==> src/rtl/sseg_capture_if.sv <==
// Seven-segment display bus: active-low segments, digit enables and decimal point.
interface sseg_capture_if;
  logic [6:0] seg;
  logic [3:0] an;
  logic       dp;

  modport master (output seg, an, dp);
  modport slave  (input  seg, an, dp);
endinterface

==> src/rtl/sseg_capture.sv <==
// Captures a multiplexed seven-segment display into decoded per-digit hex values.
// Optional macro SSEG_CAP_SYNC_EN adds a 2-flop input synchronizer (+2 cycles latency).
module sseg_capture #(
  parameter int unsigned STABLE_CYC = 4
) (
  input  logic            clk,
  input  logic            rst,
  sseg_capture_if.slave   disp,
  output logic [15:0]     digits,
  output logic [3:0]      dp_cap,
  output logic [3:0]      blank,
  output logic [3:0]      digit_err,
  output logic            frame_valid
);

  localparam logic [11:0] IDLE_SMP = {4'hF, 1'b1, 7'h7F};
  localparam logic [7:0]  CNT_MAX  = 8'(STABLE_CYC - 1);
  localparam logic [7:0]  CNT_HIT  = 8'(STABLE_CYC - 2);

  // Returns {hit, value}; hit=0 for patterns outside the hex table.
  function automatic logic [4:0] seg_decode(input logic [6:0] s);
    case (s)
      7'h40:   seg_decode = 5'h10;
      7'h79:   seg_decode = 5'h11;
      7'h24:   seg_decode = 5'h12;
      7'h30:   seg_decode = 5'h13;
      7'h19:   seg_decode = 5'h14;
      7'h12:   seg_decode = 5'h15;
      7'h02:   seg_decode = 5'h16;
      7'h78:   seg_decode = 5'h17;
      7'h00:   seg_decode = 5'h18;
      7'h10:   seg_decode = 5'h19;
      7'h08:   seg_decode = 5'h1A;
      7'h03:   seg_decode = 5'h1B;
      7'h46:   seg_decode = 5'h1C;
      7'h21:   seg_decode = 5'h1D;
      7'h06:   seg_decode = 5'h1E;
      7'h0E:   seg_decode = 5'h1F;
      default: seg_decode = 5'h00;
    endcase
  endfunction

  logic [11:0] raw_s;
  logic [11:0] sample_s;

  assign raw_s = {disp.an, disp.dp, disp.seg};

`ifdef SSEG_CAP_SYNC_EN
  logic [11:0] sync1_q, sync1_d;
  logic [11:0] sync2_q, sync2_d;

  // Two-stage synchronizer next values.
  always_comb begin
    sync1_d = raw_s;
    sync2_d = sync1_q;
  end

  // Synchronizer flops, idle pattern on reset.
  always_ff @(posedge clk) begin
    if (rst) begin
      sync1_q <= IDLE_SMP;
      sync2_q <= IDLE_SMP;
    end else begin
      sync1_q <= sync1_d;
      sync2_q <= sync2_d;
    end
  end

  assign sample_s = sync2_q;
`else
  assign sample_s = raw_s;
`endif

  logic [11:0] prev_q, prev_d;
  logic [7:0]  cnt_q, cnt_d;
  logic [15:0] digits_q, digits_d;
  logic [3:0]  dp_cap_q, dp_cap_d;
  logic [3:0]  blank_q, blank_d;
  logic [3:0]  err_q, err_d;
  logic [3:0]  seen_q, seen_d;
  logic        fv_q, fv_d;

  logic        same_s;
  logic        strobe_s;
  logic        sel_ok_s;
  logic [1:0]  sel_idx_s;
  logic [4:0]  dec_s;
  logic [3:0]  seen_upd_s;

  // Stability counter, digit select, decode and capture update.
  always_comb begin
    prev_d     = sample_s;
    cnt_d      = cnt_q;
    digits_d   = digits_q;
    dp_cap_d   = dp_cap_q;
    blank_d    = blank_q;
    err_d      = err_q;
    seen_d     = seen_q;
    fv_d       = 1'b0;
    sel_ok_s   = 1'b0;
    sel_idx_s  = 2'd0;
    seen_upd_s = seen_q;

    same_s = (sample_s == prev_q);
    if (!same_s) begin
      cnt_d = 8'd0;
    end else if (cnt_q < CNT_MAX) begin
      cnt_d = cnt_q + 8'd1;
    end else begin
      cnt_d = cnt_q;
    end
    strobe_s = same_s && (cnt_q == CNT_HIT);

    case (sample_s[11:8])
      4'hE:    begin sel_ok_s = 1'b1; sel_idx_s = 2'd0; end
      4'hD:    begin sel_ok_s = 1'b1; sel_idx_s = 2'd1; end
      4'hB:    begin sel_ok_s = 1'b1; sel_idx_s = 2'd2; end
      4'h7:    begin sel_ok_s = 1'b1; sel_idx_s = 2'd3; end
      default: begin sel_ok_s = 1'b0; sel_idx_s = 2'd0; end
    endcase

    dec_s = seg_decode(sample_s[6:0]);

    if (strobe_s && sel_ok_s) begin
      dp_cap_d[sel_idx_s] = ~sample_s[7];
      if (dec_s[4]) begin
        digits_d[{sel_idx_s, 2'b00} +: 4] = dec_s[3:0];
        blank_d[sel_idx_s] = 1'b0;
        err_d[sel_idx_s]   = 1'b0;
      end else if (sample_s[6:0] == 7'h7F) begin
        blank_d[sel_idx_s] = 1'b1;
        err_d[sel_idx_s]   = 1'b0;
      end else begin
        blank_d[sel_idx_s] = 1'b0;
        err_d[sel_idx_s]   = 1'b1;
      end
      seen_upd_s = seen_q | (4'b0001 << sel_idx_s);
      if (seen_upd_s == 4'hF) begin
        fv_d   = 1'b1;
        seen_d = 4'h0;
      end else begin
        seen_d = seen_upd_s;
      end
    end else begin
      seen_d = seen_q;
    end
  end

  // State and output registers.
  always_ff @(posedge clk) begin
    if (rst) begin
      prev_q   <= IDLE_SMP;
      cnt_q    <= 8'd0;
      digits_q <= 16'h0000;
      dp_cap_q <= 4'h0;
      blank_q  <= 4'h0;
      err_q    <= 4'h0;
      seen_q   <= 4'h0;
      fv_q     <= 1'b0;
    end else begin
      prev_q   <= prev_d;
      cnt_q    <= cnt_d;
      digits_q <= digits_d;
      dp_cap_q <= dp_cap_d;
      blank_q  <= blank_d;
      err_q    <= err_d;
      seen_q   <= seen_d;
      fv_q     <= fv_d;
    end
  end

  assign digits      = digits_q;
  assign dp_cap      = dp_cap_q;
  assign blank       = blank_q;
  assign digit_err   = err_q;
  assign frame_valid = fv_q;

endmodule

==> src/flat_wrapper.sv <==
// flat-port wrapper written by rule: the top's interface ports become plain ports
module sseg_capture_flat 
#(
  parameter int unsigned STABLE_CYC = 4
)
  (clk, rst, digits, dp_cap, blank, digit_err, frame_valid, disp_seg, disp_an, disp_dp);
  sseg_capture_if disp_i ();
  input  logic clk;
  input  logic rst;
  output logic [15:0] digits;
  output logic [3:0] dp_cap;
  output logic [3:0] blank;
  output logic [3:0] digit_err;
  output logic frame_valid;
  input wire logic [$bits(disp_i.seg)-1:0] disp_seg;
  input wire logic [$bits(disp_i.an)-1:0] disp_an;
  input wire logic [$bits(disp_i.dp)-1:0] disp_dp;
  assign disp_i.seg = disp_seg;
  assign disp_i.an = disp_an;
  assign disp_i.dp = disp_dp;
  sseg_capture #(.STABLE_CYC(STABLE_CYC)) u_core (.clk(clk), .rst(rst), .disp(disp_i), .digits(digits), .dp_cap(dp_cap), .blank(blank), .digit_err(digit_err), .frame_valid(frame_valid));
endmodule
==> config.mk <==
export PLATFORM = asap7
export DESIGN_NAME = sseg_capture_flat
export DESIGN_NICKNAME = d
export VERILOG_FILES = /design/src/rtl/sseg_capture_if.sv /design/src/rtl/sseg_capture.sv /design/src/flat_wrapper.sv
export SDC_FILE = /design/constraint.sdc
export NUM_CORES = 1
export LEC_CHECK = 0
export BUFFER_PORTS_ARGS = -buffer_cell BUFx2_ASAP7_75t_R
export CORE_ASPECT_RATIO = 0.75
export CORE_UTILIZATION = 56
export CORNER = TC
export CTS_BUF_LIST = BUFx8_ASAP7_75t_R
export CTS_CLUSTER_SIZE = 40
export DETAILED_ROUTE_END_ITERATION = 12
export PLACE_DENSITY = 0.77
export REMOVE_ABC_BUFFERS = 1
export SKIP_LAST_GASP = 1
export SYNTH_ARGS = -nofsm -noshare
export SYNTH_HDL_FRONTEND = slang
export SYNTH_SLANG_ARGS = --single-unit
==> constraint.sdc <==
# times in ps, capacitances in fF
create_clock -name clk -period 580 [get_ports clk]
set_clock_uncertainty 15 [all_clocks]
set_input_delay 116 -clock clk [delete_from_list [all_inputs] [get_ports clk]]
set_output_delay 116 -clock clk [all_outputs]
set_load 3 [all_outputs]
==> results.json, run 1 <==
{
  "setup_tns_ps": 0,
  "required_ps": 610,
  "die_w_um": 11.9,
  "gp_congestion": 0.548,
  "period_share": 0.696,
  "hold_violations": 0,
  "fin_crit_ps": 404,
  "nFillCells": 394,
  "die-area_um2": 112,
  "finalMaxSlewViolations": 0,
  "via_per_inst": 6.55,
  "syn_inst": 321,
  "clock-sinks": 53,
  "synth.top_cell.area_share": 0.375,
  "rows": 27,
  "wl_m2_um": 280,
  "slew_headroom": 0.622,
  "die_y_um": 9.43,
  "peakVddDrop_uv": 2170,
  "layout.nets": 363,
  "drc": 0,
  "first_pass_iters": 4,
  "grt_util_m4": 0.0242,
  "dp_hpwl_um": 500,
  "critPathArrivalTime_ps": 434,
  "register_area_um2": 15.5,
  "core_um2": 71.6,
  "syn2layout_area_growth_pct": 8.56,
  "fmax_mhz": 2480,
  "cts_root_buf": "BUFx8",
  "p_total_mw": 0.196,
  "grt_pass1_wl_um": 1110,
  "yosysTopAreaCell": "DFFHQNx1",
  "grt_busiest_layer": "M2",
  "hold_end": "u_core.seen_q[1]$_SDFFE_PP0P_",
  "drive_gt1_frac": 0.372,
  "cts_setup_buffers": 0,
  "cts_buffers": 5,
  "crit_fanout": 27,
  "grt_max_degree": 39,
  "crit_path_end_kind": "register",
  "holdCritStartpoint": "u_core.seen_q[1]$_SDFFE_PP0P_",
  "m4_length_um": 60,
  "reg2regPathDepth": 7,
  "rrSetupSlack_ps": 254,
  "use_m3": 0.141,
  "setup_violations": 0,
  "syn_area_um2": 41.2,
  "cap_violations": 0,
  "p_per_area_nw_per_um2": 4390,
  "cts_tree": "done",
  "worstSetupPathType": "in2reg",
  "grtUsageTotal": 0.0755,
  "dpl-instance-area_um2": 43.7,
  "synth_seq_cells": 53,
  "diodes": 0,
  "tightest_slew_ps": 121,
  "avgSynthCellArea_um2": 0.128,
  "h-tree-depth": 2,
  "drt_iter0_drc": 32,
  "vias": 2641,
  "portBuffers": 42,
  "yosys.cell_types.count": 34,
  "grt_overflow": 0,
  "hold_depth": 1,
  "crit_path_start_kind": "input pin",
  "leakage_nw": 42.1,
  "start_util": 0.575,
  "cts_resized": 0,
  "status": "finished clean",
  "clk_pin_slew_ps": 19,
  "clk_latency_ps": 50,
  "io_pins": 43,
  "grt_pass1_vias": 2514,
  "clockBufferDepth": 2,
  "hp-class": "reg2reg",
  "wl_per_cell_um": 1.64,
  "timing.rr.end": "u_core.digits[6]$_SDFFE_PP0P_",
  "yosysSeqAreaShare": 0.375,
  "m3_length_um": 300,
  "synth_area_leaders": "DFFHQNx1 38%, XOR2x2 5.4%, OR2x2 4.9%",
  "rsz0062_at_grt": "false",
  "multi_input_area_um2": 21.7,
  "gr-usage-m2": 0.183,
  "ys_warn_count": 1,
  "cts_hold_buf": 0,
  "rr_startpoint": "u_core.prev_q[9]$_SDFF_PP1_",
  "drtAntennaViolNets": 0,
  "wirelength_um": 661,
  "fin_area_um2": 44.7
}
critical path, cell delays in order:
cell      delay [ps]
BUFx2             27
OR2x6             34
OR3x1             42
OR3x1             33
OA211x2           44
NAND3x2           60
AOI211x1          39
AO21x2            32
state kept, by name (all words and copies together) (netlist names):
name and cells:
u_core.cnt_q 8, u_core.digit_err 4, u_core.seen_q 4, u_core.prev_q 12
u_core.digits 16, u_core.blank 4, u_core.dp_cap 4, u_core.frame_valid 1
cells in the mapped netlist:
| cell | instances |
|---|---|
| NAND3x2 | 1 |
| OA211x2 | 7 |
| AOI211x1 | 8 |
| BUFx3 | 9 |
| OR4x1 | 6 |
| NOR2x1 | 12 |
| BUFx2 | 8 |
| OA222x2 | 1 |
| OR2x2 | 23 |
| BUFx12f | 1 |
| AND2x2 | 12 |
| AND2x6 | 2 |
| AND3x1 | 9 |
| NAND2x1 | 19 |
| BUFx6f | 4 |
| OAI21x1 | 8 |
| OR2x6 | 1 |
| AO21x1 | 22 |
| AND4x1 | 10 |
| XOR2x2 | 14 |
| OA22x2 | 1 |
| OR3x1 | 16 |
| DFFHQNx1 | 53 |
| NAND3x1 | 1 |
| AO22x1 | 1 |
| AO21x2 | 5 |
| AND4x2 | 1 |
| INVx1 | 42 |
| AOI22x1 | 1 |
| OR5x1 | 1 |
| OA33x2 | 1 |
| OA21x2 | 11 |
| AOI21x1 | 9 |
| AND2x4 | 1 |
per-stage QoR:
step                setup WS (ps)  utilization  hold WS [ps]  std cells
floorplan                     183            -          35.9        299
global placement              135        0.610          37.5        396
detailed placement            129        0.610          38.2        396
CTS                           181        0.624          38.2        403
global route                  170        0.624          40.2        403
finish                        176        0.624          37.9        403
where the power goes:
group | internal [mW] | leakage, nW | total [mW] | switching [mW]
Combinational | 0.00939 | 29.1 | 0.0214 | 0.0120
Sequential | 0.109 | 11.7 | 0.109 | 0.000513
Clock | 0.0310 | 1.35 | 0.0659 | 0.0348
Total | 0.149 | 42.1 | 0.196 | 0.0473
layer usage:
| layer | vias to the layer above | share of wire |
|---|---|---|
| M2 | 1376 | 0.42 |
| M4 | 21 | 0.091 |
| M6 | 0 | 0 |
| M5 | 0 | 0.030 |
| M1 | 1115 | - |
| M3 | 129 | 0.45 |
| M7 | - | 0 |
how the worst max path moves through the flow:
stage,to,cells after the start,slack (ps),start
global placement,u_core.digits[8]$_SDFFE_PP0P_,8,135,disp_seg[3]
finish,u_core.digits[8]$_SDFFE_PP0P_,8,176,disp_seg[3]
CTS,u_core.digits[8]$_SDFFE_PP0P_,8,181,disp_seg[3]
global route,u_core.digits[8]$_SDFFE_PP0P_,8,170,disp_seg[3]
detailed placement,u_core.digits[8]$_SDFFE_PP0P_,8,129,disp_seg[3]
floorplan,u_core.digits[0]$_SDFFE_PP0P_,7,183,disp_seg[2]
area by class of cell:
cell class / count / area share
clock inverter: 2 / 0.00326
inverter: 42 / 0.0411
sequential: 53 / 0.346
tap: 54 / 0.0352
timing repair buffer: 43 / 0.0704
clock buffer: 5 / 0.0196
multi-input combinational: 204 / 0.485
cells by family (layout without fill, tap and decap cells):
family / count (synthesis) / in the layout / synth area share
AOI/OAI and AO/OA: 75 / 75 / 0.206
xor gates and xnor gates: 14 / 14 / 0.0545
buffers and inverters: 64 / 92 / 0.0984
DFF: 53 / 53 / 0.375
and+or+nand+nor: 115 / 115 / 0.266
cells in the final DEF (no fill, tap or decap), drive strengths merged, types with 2 or more instances in the layout:
cell type  count
BUF           48
AND4          11
OAI21          8
NOR2          12
AND2          15
XOR2          14
DFFHQN        53
AO21          27
OR3           16
AOI211         8
OR4            6
AND3           9
AOI21          9
OA21          11
NAND3          2
OA211          7
NAND2         19
INV           44
OR2           24
(Power assumes the default switching activity.)
==> run 2: changes to the inputs <==
--- a/config.mk
+++ b/config.mk
@@ -7,12 +7,12 @@
 export LEC_CHECK = 0
 export BUFFER_PORTS_ARGS = -buffer_cell BUFx2_ASAP7_75t_R
 export CORE_ASPECT_RATIO = 0.75
-export CORE_UTILIZATION = 56
+export CORE_UTILIZATION = 54
 export CORNER = TC
 export CTS_BUF_LIST = BUFx8_ASAP7_75t_R
 export CTS_CLUSTER_SIZE = 40
 export DETAILED_ROUTE_END_ITERATION = 12
-export PLACE_DENSITY = 0.77
+export PLACE_DENSITY = 0.78
 export REMOVE_ABC_BUFFERS = 1
 export SKIP_LAST_GASP = 1
 export SYNTH_ARGS = -nofsm -noshare
==> constraint.sdc (replaced) <==
# times in ps, capacitances in fF
create_clock -name clk -period 340 [get_ports clk]
set_clock_uncertainty 15 [all_clocks]
set_input_delay 68 -clock clk [delete_from_list [all_inputs] [get_ports clk]]
set_output_delay 68 -clock clk [all_outputs]
set_load 3 [all_outputs]
==> results.json, run 2 (synthesized netlist as in run 1, its figures left out) <==
{
  "period_share": 0.934,
  "layout.nets": 399,
  "slew_headroom": 0.583,
  "wl_per_cell_um": 1.60,
  "die-area_um2": 116,
  "clockPowerShare": 0.366,
  "leakage_nw": 48.6,
  "wirelength_um": 705,
  "highest_layer": "M5",
  "dp_hpwl_um": 556,
  "m3_length_um": 320,
  "grt_pass1_vias": 2676,
  "setup_tns_ps": 0,
  "cp_common_cell": "AND3x1",
  "setup_ws_ps": 22.3,
  "clockBufferDepth": 2,
  "post-place-ws_ps": -19.3,
  "p_sw_mw": 0.0848,
  "power_frac_seq": 0.509,
  "whs_ps": 33.1,
  "cts_hold_buf": 0,
  "timing.rr.end": "u_core.digits[10]$_SDFFE_PP0P_",
  "fin_crit_ps": 318,
  "clk_pin_slew_ps": 21,
  "crit_buf_inv": 0,
  "cts_root_buf": "BUFx8",
  "fmax_mhz": 3150,
  "finalMaxSlewViolations": 0,
  "final_util": 0.665,
  "slowest_stage": "DFFHQNx1",
  "vias": 2860,
  "crit_fanout": 12,
  "critPathArrivalTime_ps": 348,
  "rr_startpoint": "u_core.cnt_q[3]$_SDFFE_PP0N_",
  "cts_buffers": 5,
  "cts_tree": "done",
  "gp_congestion": 0.559,
  "drt_iter0_drc": 97,
  "crit_path_start_kind": "register",
  "p_comb_frac": 0.125,
  "fin_area_um2": 48.7,
  "tightest_slew_ps": 133,
  "m4_length_um": 67,
  "clk_latency_ps": 50,
  "rows": 27,
  "drtAntennaViolNets": 0,
  "cp-endpoint": "u_core.digits[10]$_SDFFE_PP0P_",
  "critPathLaunch": "u_core.cnt_q[3]$_SDFFE_PP0N_",
  "rsz0062_at_grt": "false",
  "cap_violations": 0,
  "dp.cells": 432,
  "core_um2": 73.2,
  "final_common_cell": "DFFHQNx1",
  "nFillCells": 397,
  "final_cell_mix": "53 x DFFHQNx1, 42 x INVx1, 42 x BUFx2, 29 x BUFx3, 23 x OR2x2",
  "hold_violations": 0,
  "dpl-instance-area_um2": 47.3,
  "via_per_inst": 6.50,
  "status": "finished clean",
  "reg2regPathDepth": 7,
  "crit_path_end_kind": "register",
  "path_depth": 7,
  "cts_setup_buffers": 0,
  "first_pass_iters": 4,
  "rrSetupSlack_ps": 22,
  "wl_m2_um": 302,
  "cp_slowest_stage_delay_ps": 60,
  "peakVddDrop_uv": 3180,
  "grt_max_degree": 31,
  "portBuffers": 42,
  "die_y_um": 9.57,
  "cp_cell_sequence": "AND4x1, AND3x1, AND3x1, OA211x2, AND2x6, AOI211x1, AO21x2",
  "cts_resized": 0,
  "die_w_um": 12.1,
  "crit_family": "simple AND/OR/NAND/NOR gates",
  "worstSetupPathType": "reg2reg",
  "drc": 0,
  "p_total_mw": 0.366,
  "h-tree-depth": 2,
  "power.internal_mw": 0.281,
  "clock-sinks": 53,
  "largest_reg_flops": 16,
  "diodes": 0,
  "switching_share": 0.232,
  "grtUsageTotal": 0.0771,
  "grt_overflow": 0,
  "grt_pass1_wl_um": 1180,
  "io_pins": 43,
  "start_util": 0.563,
  "syn2layout_area_growth_pct": 18.1,
  "hp-class": "in2reg",
  "finalNonFillerCells": 440,
  "setup_violations": 0,
  "drive_gt1_frac": 0.435,
  "p_per_area_nw_per_um2": 7510,
  "required_ps": 371
}
## run 2: cell count changes in the layout (fill, tap and decap cells not counted)
cell	delta
INVx1	-1
BUFx6f	+8
INVx6	+1
BUFx8	+2
INVx5	-1
BUFx3	+28
## run 2: worst min-delay path by stage
| stage | startpoint | to | slack, ps | depth (start not counted) |
|---|---|---|---|---|
| finish | disp_seg[6] | u_core.prev_q[6]$_SDFF_PP1_ | 33 | 2 |
| global placement | u_core.seen_q[1]$_SDFFE_PP0P_ | u_core.seen_q[1]$_SDFFE_PP0P_ | 37 | 1 |
| CTS | disp_seg[6] | u_core.prev_q[6]$_SDFF_PP1_ | 33 | 2 |
| floorplan | u_core.seen_q[0]$_SDFFE_PP0P_ | u_core.seen_q[0]$_SDFFE_PP0P_ | 36 | 1 |
| detailed placement | u_core.seen_q[1]$_SDFFE_PP0P_ | u_core.seen_q[1]$_SDFFE_PP0P_ | 38 | 1 |
| global route | disp_seg[6] | u_core.prev_q[6]$_SDFF_PP1_ | 31 | 2 |
## run 2: power groups by stage
stage	clock, mW	sequential, mW	combinational, mW
after floorplan	0	0.193	0.0232
after global placement	0	0.193	0.0455
after detailed placement	0	0.193	0.0458
after CTS	0.135	0.186	0.0459
after global routing	0.139	0.186	0.0479
final	0.134	0.186	0.0459
## run 2: routing by layer
metal | GRT usage | vias up
M1 | - | 1188
M2 | 0.186 | 1496
M3 | 0.148 | 154
M4 | 0.0216 | 22
M5 | 0.0183 | 0
M6 | 0 | 0
M7 | 0 | -
## run 2: cell type report
| class | count | area (um^2) | share of cell area |
|---|---|---|---|
| multi-input cells | 204 | 21.7 | 0.446 |
| flip-flops and latches | 53 | 15.5 | 0.318 |
| repair buffers | 79 | 6.77 | 0.139 |
| inverters | 42 | 1.84 | 0.0377 |
| well taps | 54 | 1.57 | 0.0324 |
| clock buffers | 7 | 1.22 | 0.0252 |
| clock inverters | 1 | 0.117 | 0.00240 |
==> run 3: changes to the inputs <==
--- a/config.mk
+++ b/config.mk
@@ -7,12 +7,12 @@
 export LEC_CHECK = 0
 export BUFFER_PORTS_ARGS = -buffer_cell BUFx2_ASAP7_75t_R
 export CORE_ASPECT_RATIO = 0.75
-export CORE_UTILIZATION = 54
+export CORE_UTILIZATION = 52
 export CORNER = TC
-export CTS_BUF_LIST = BUFx8_ASAP7_75t_R
+export CTS_BUF_LIST = BUFx8_ASAP7_75t_R BUFx16f_ASAP7_75t_R
 export CTS_CLUSTER_SIZE = 40
 export DETAILED_ROUTE_END_ITERATION = 12
-export PLACE_DENSITY = 0.78
+export PLACE_DENSITY = 0.75
 export REMOVE_ABC_BUFFERS = 1
 export SKIP_LAST_GASP = 1
 export SYNTH_ARGS = -nofsm -noshare
==> constraint.sdc (replaced) <==
# times in ps, capacitances in fF
create_clock -name clk -period 265 [get_ports clk]
set_clock_uncertainty 15 [all_clocks]
set_input_delay 53 -clock clk [delete_from_list [all_inputs] [get_ports clk]]
set_output_delay 53 -clock clk [all_outputs]
set_load 3 [all_outputs]
==> results.json, run 3 (synthesized netlist as in run 1, its figures left out) <==
{
  "grt_pass1_vias": 2754,
  "cts_buffers": 5,
  "diodes": 0,
  "cap_violations": 0,
  "slew_headroom": 0.713,
  "cts_hold_buf": 0,
  "violations": "setup timing",
  "finalMaxSlewViolations": 0,
  "wl_m2_um": 316,
  "cts_tree": "done",
  "clk_latency_ps": 50,
  "hold_violations": 0,
  "register_area_um2": 15.5,
  "rsz0062_at_grt": "true",
  "rrSetupSlack_ps": -31,
  "via_per_inst": 6.55,
  "clock-sinks": 53,
  "largest_reg_flops": 16,
  "rows": 28,
  "first_pass_iters": 6,
  "fmax_mhz": 3380,
  "core_um2": 77.2,
  "leakage_nw": 52.9,
  "m4_length_um": 92,
  "crit_path_start_kind": "register",
  "drtAntennaViolNets": 0,
  "drive_gt1_frac": 0.477,
  "p_total_mw": 0.451,
  "wl_per_cell_um": 1.67,
  "multi_input_area_um2": 22.2,
  "drc": 0,
  "worstSetupPathType": "reg2reg",
  "required_ps": 295,
  "peakVddDrop_uv": 3750,
  "gp_congestion": 0.552,
  "setup_ws_ps": -31.2,
  "drt_iter0_drc": 82,
  "grt_max_degree": 20,
  "syn2layout_area_growth_pct": 23.4,
  "wirelength_um": 772,
  "setup_tns_ps": -783,
  "io_pins": 43,
  "vias": 3031,
  "p_per_area_nw_per_um2": 8870,
  "clockBufferDepth": 2,
  "setup_violations": 33,
  "die_w_um": 12.3,
  "nFillCells": 416,
  "portBuffers": 42,
  "final_cell_mix": "53 x DFFHQNx1, 47 x BUFx3, 42 x INVx1, 41 x BUFx2, 23 x OR2x2",
  "layout.nets": 420,
  "grtUsageTotal": 0.0804,
  "hp-class": "in2reg",
  "crit_fanout": 8,
  "clk_pin_slew_ps": 21,
  "cts_root_buf": "BUFx8",
  "die_y_um": 9.71,
  "finalNonFillerCells": 463,
  "crit_path_end_kind": "register",
  "status": "finished with violations",
  "h-tree-depth": 2,
  "start_util": 0.534,
  "dp_hpwl_um": 580,
  "grt_overflow": 0,
  "dp.cells": 443,
  "grt_pass1_wl_um": 1260,
  "tightest_slew_ps": 92.0,
  "m3_length_um": 345,
  "period_share": 1.12,
  "critPathArrivalTime_ps": 326,
  "fin_crit_ps": 296,
  "final_common_cell": "DFFHQNx1",
  "die-area_um2": 119
}
run 3: worst paths after layout:
check	from	end	cells past startpoint
worst min register to register	u_core.seen_q[3]$_SDFFE_PP0P_	u_core.seen_q[3]$_SDFFE_PP0P_	1
worst max-delay path	u_core.prev_q[6]$_SDFF_PP1_	u_core.dp_cap[0]$_SDFFE_PP0P_	7
worst min-delay path	disp_seg[3]	u_core.prev_q[3]$_SDFF_PP1_	2
worst max register to register	u_core.prev_q[6]$_SDFF_PP1_	u_core.dp_cap[0]$_SDFFE_PP0P_	7
run 3: per-layer routing:
metal  part of all wire  global-route usage
M5                0.023              0.0196
M4                 0.12              0.0313
M2                 0.41               0.202
M3                 0.45               0.142
M6                    0                   0
M7                    0                   0
run 3: power breakdown:
part	switching [mW]	internal (mW)	total, mW
sequential	0.00114	0.237	0.239
combinational	0.0304	0.0318	0.0622
clock	0.0810	0.0692	0.150
total	0.112	0.338	0.451
run 3: final cells by class:
type | count | area share
Sequential cell | 53 | 0.304
Multi-Input combinational cell | 205 | 0.436
Clock inverter | 3 | 0.00430
Tap cell | 56 | 0.0321
Inverter | 42 | 0.0364
Clock buffer | 5 | 0.0172
Timing Repair Buffer | 99 | 0.170
run 3: critical path, cell delays in order, from the launching register on:
cell	delay (ps)
DFFHQNx1	55
XOR2x2	37
AND4x1	27
AND3x1	32
OA211x2	44
AND2x4	33
NAND2x1	10
OA211x2	35
run 3: what timing repair did:
action	CTS	global route
gates cloned	2	2
resized for setup	6	9
pin swaps	4	9
setup buffers	5	3
setup endpoints to repair	33	40
run 3: metrics by stage:
step	worst slack [ps]	instance area [um^2]	hold slack, ps	util
after floorplan	-68.6	39.0	32.7	-
after global placement	-79.7	48.1	37.6	0.624
after detailed placement	-85.9	48.1	38.5	0.624
after CTS	-30.0	50.1	18.5	0.649
after global routing	-38.1	50.9	13.1	0.659
final	-31.2	50.9	14.6	0.659
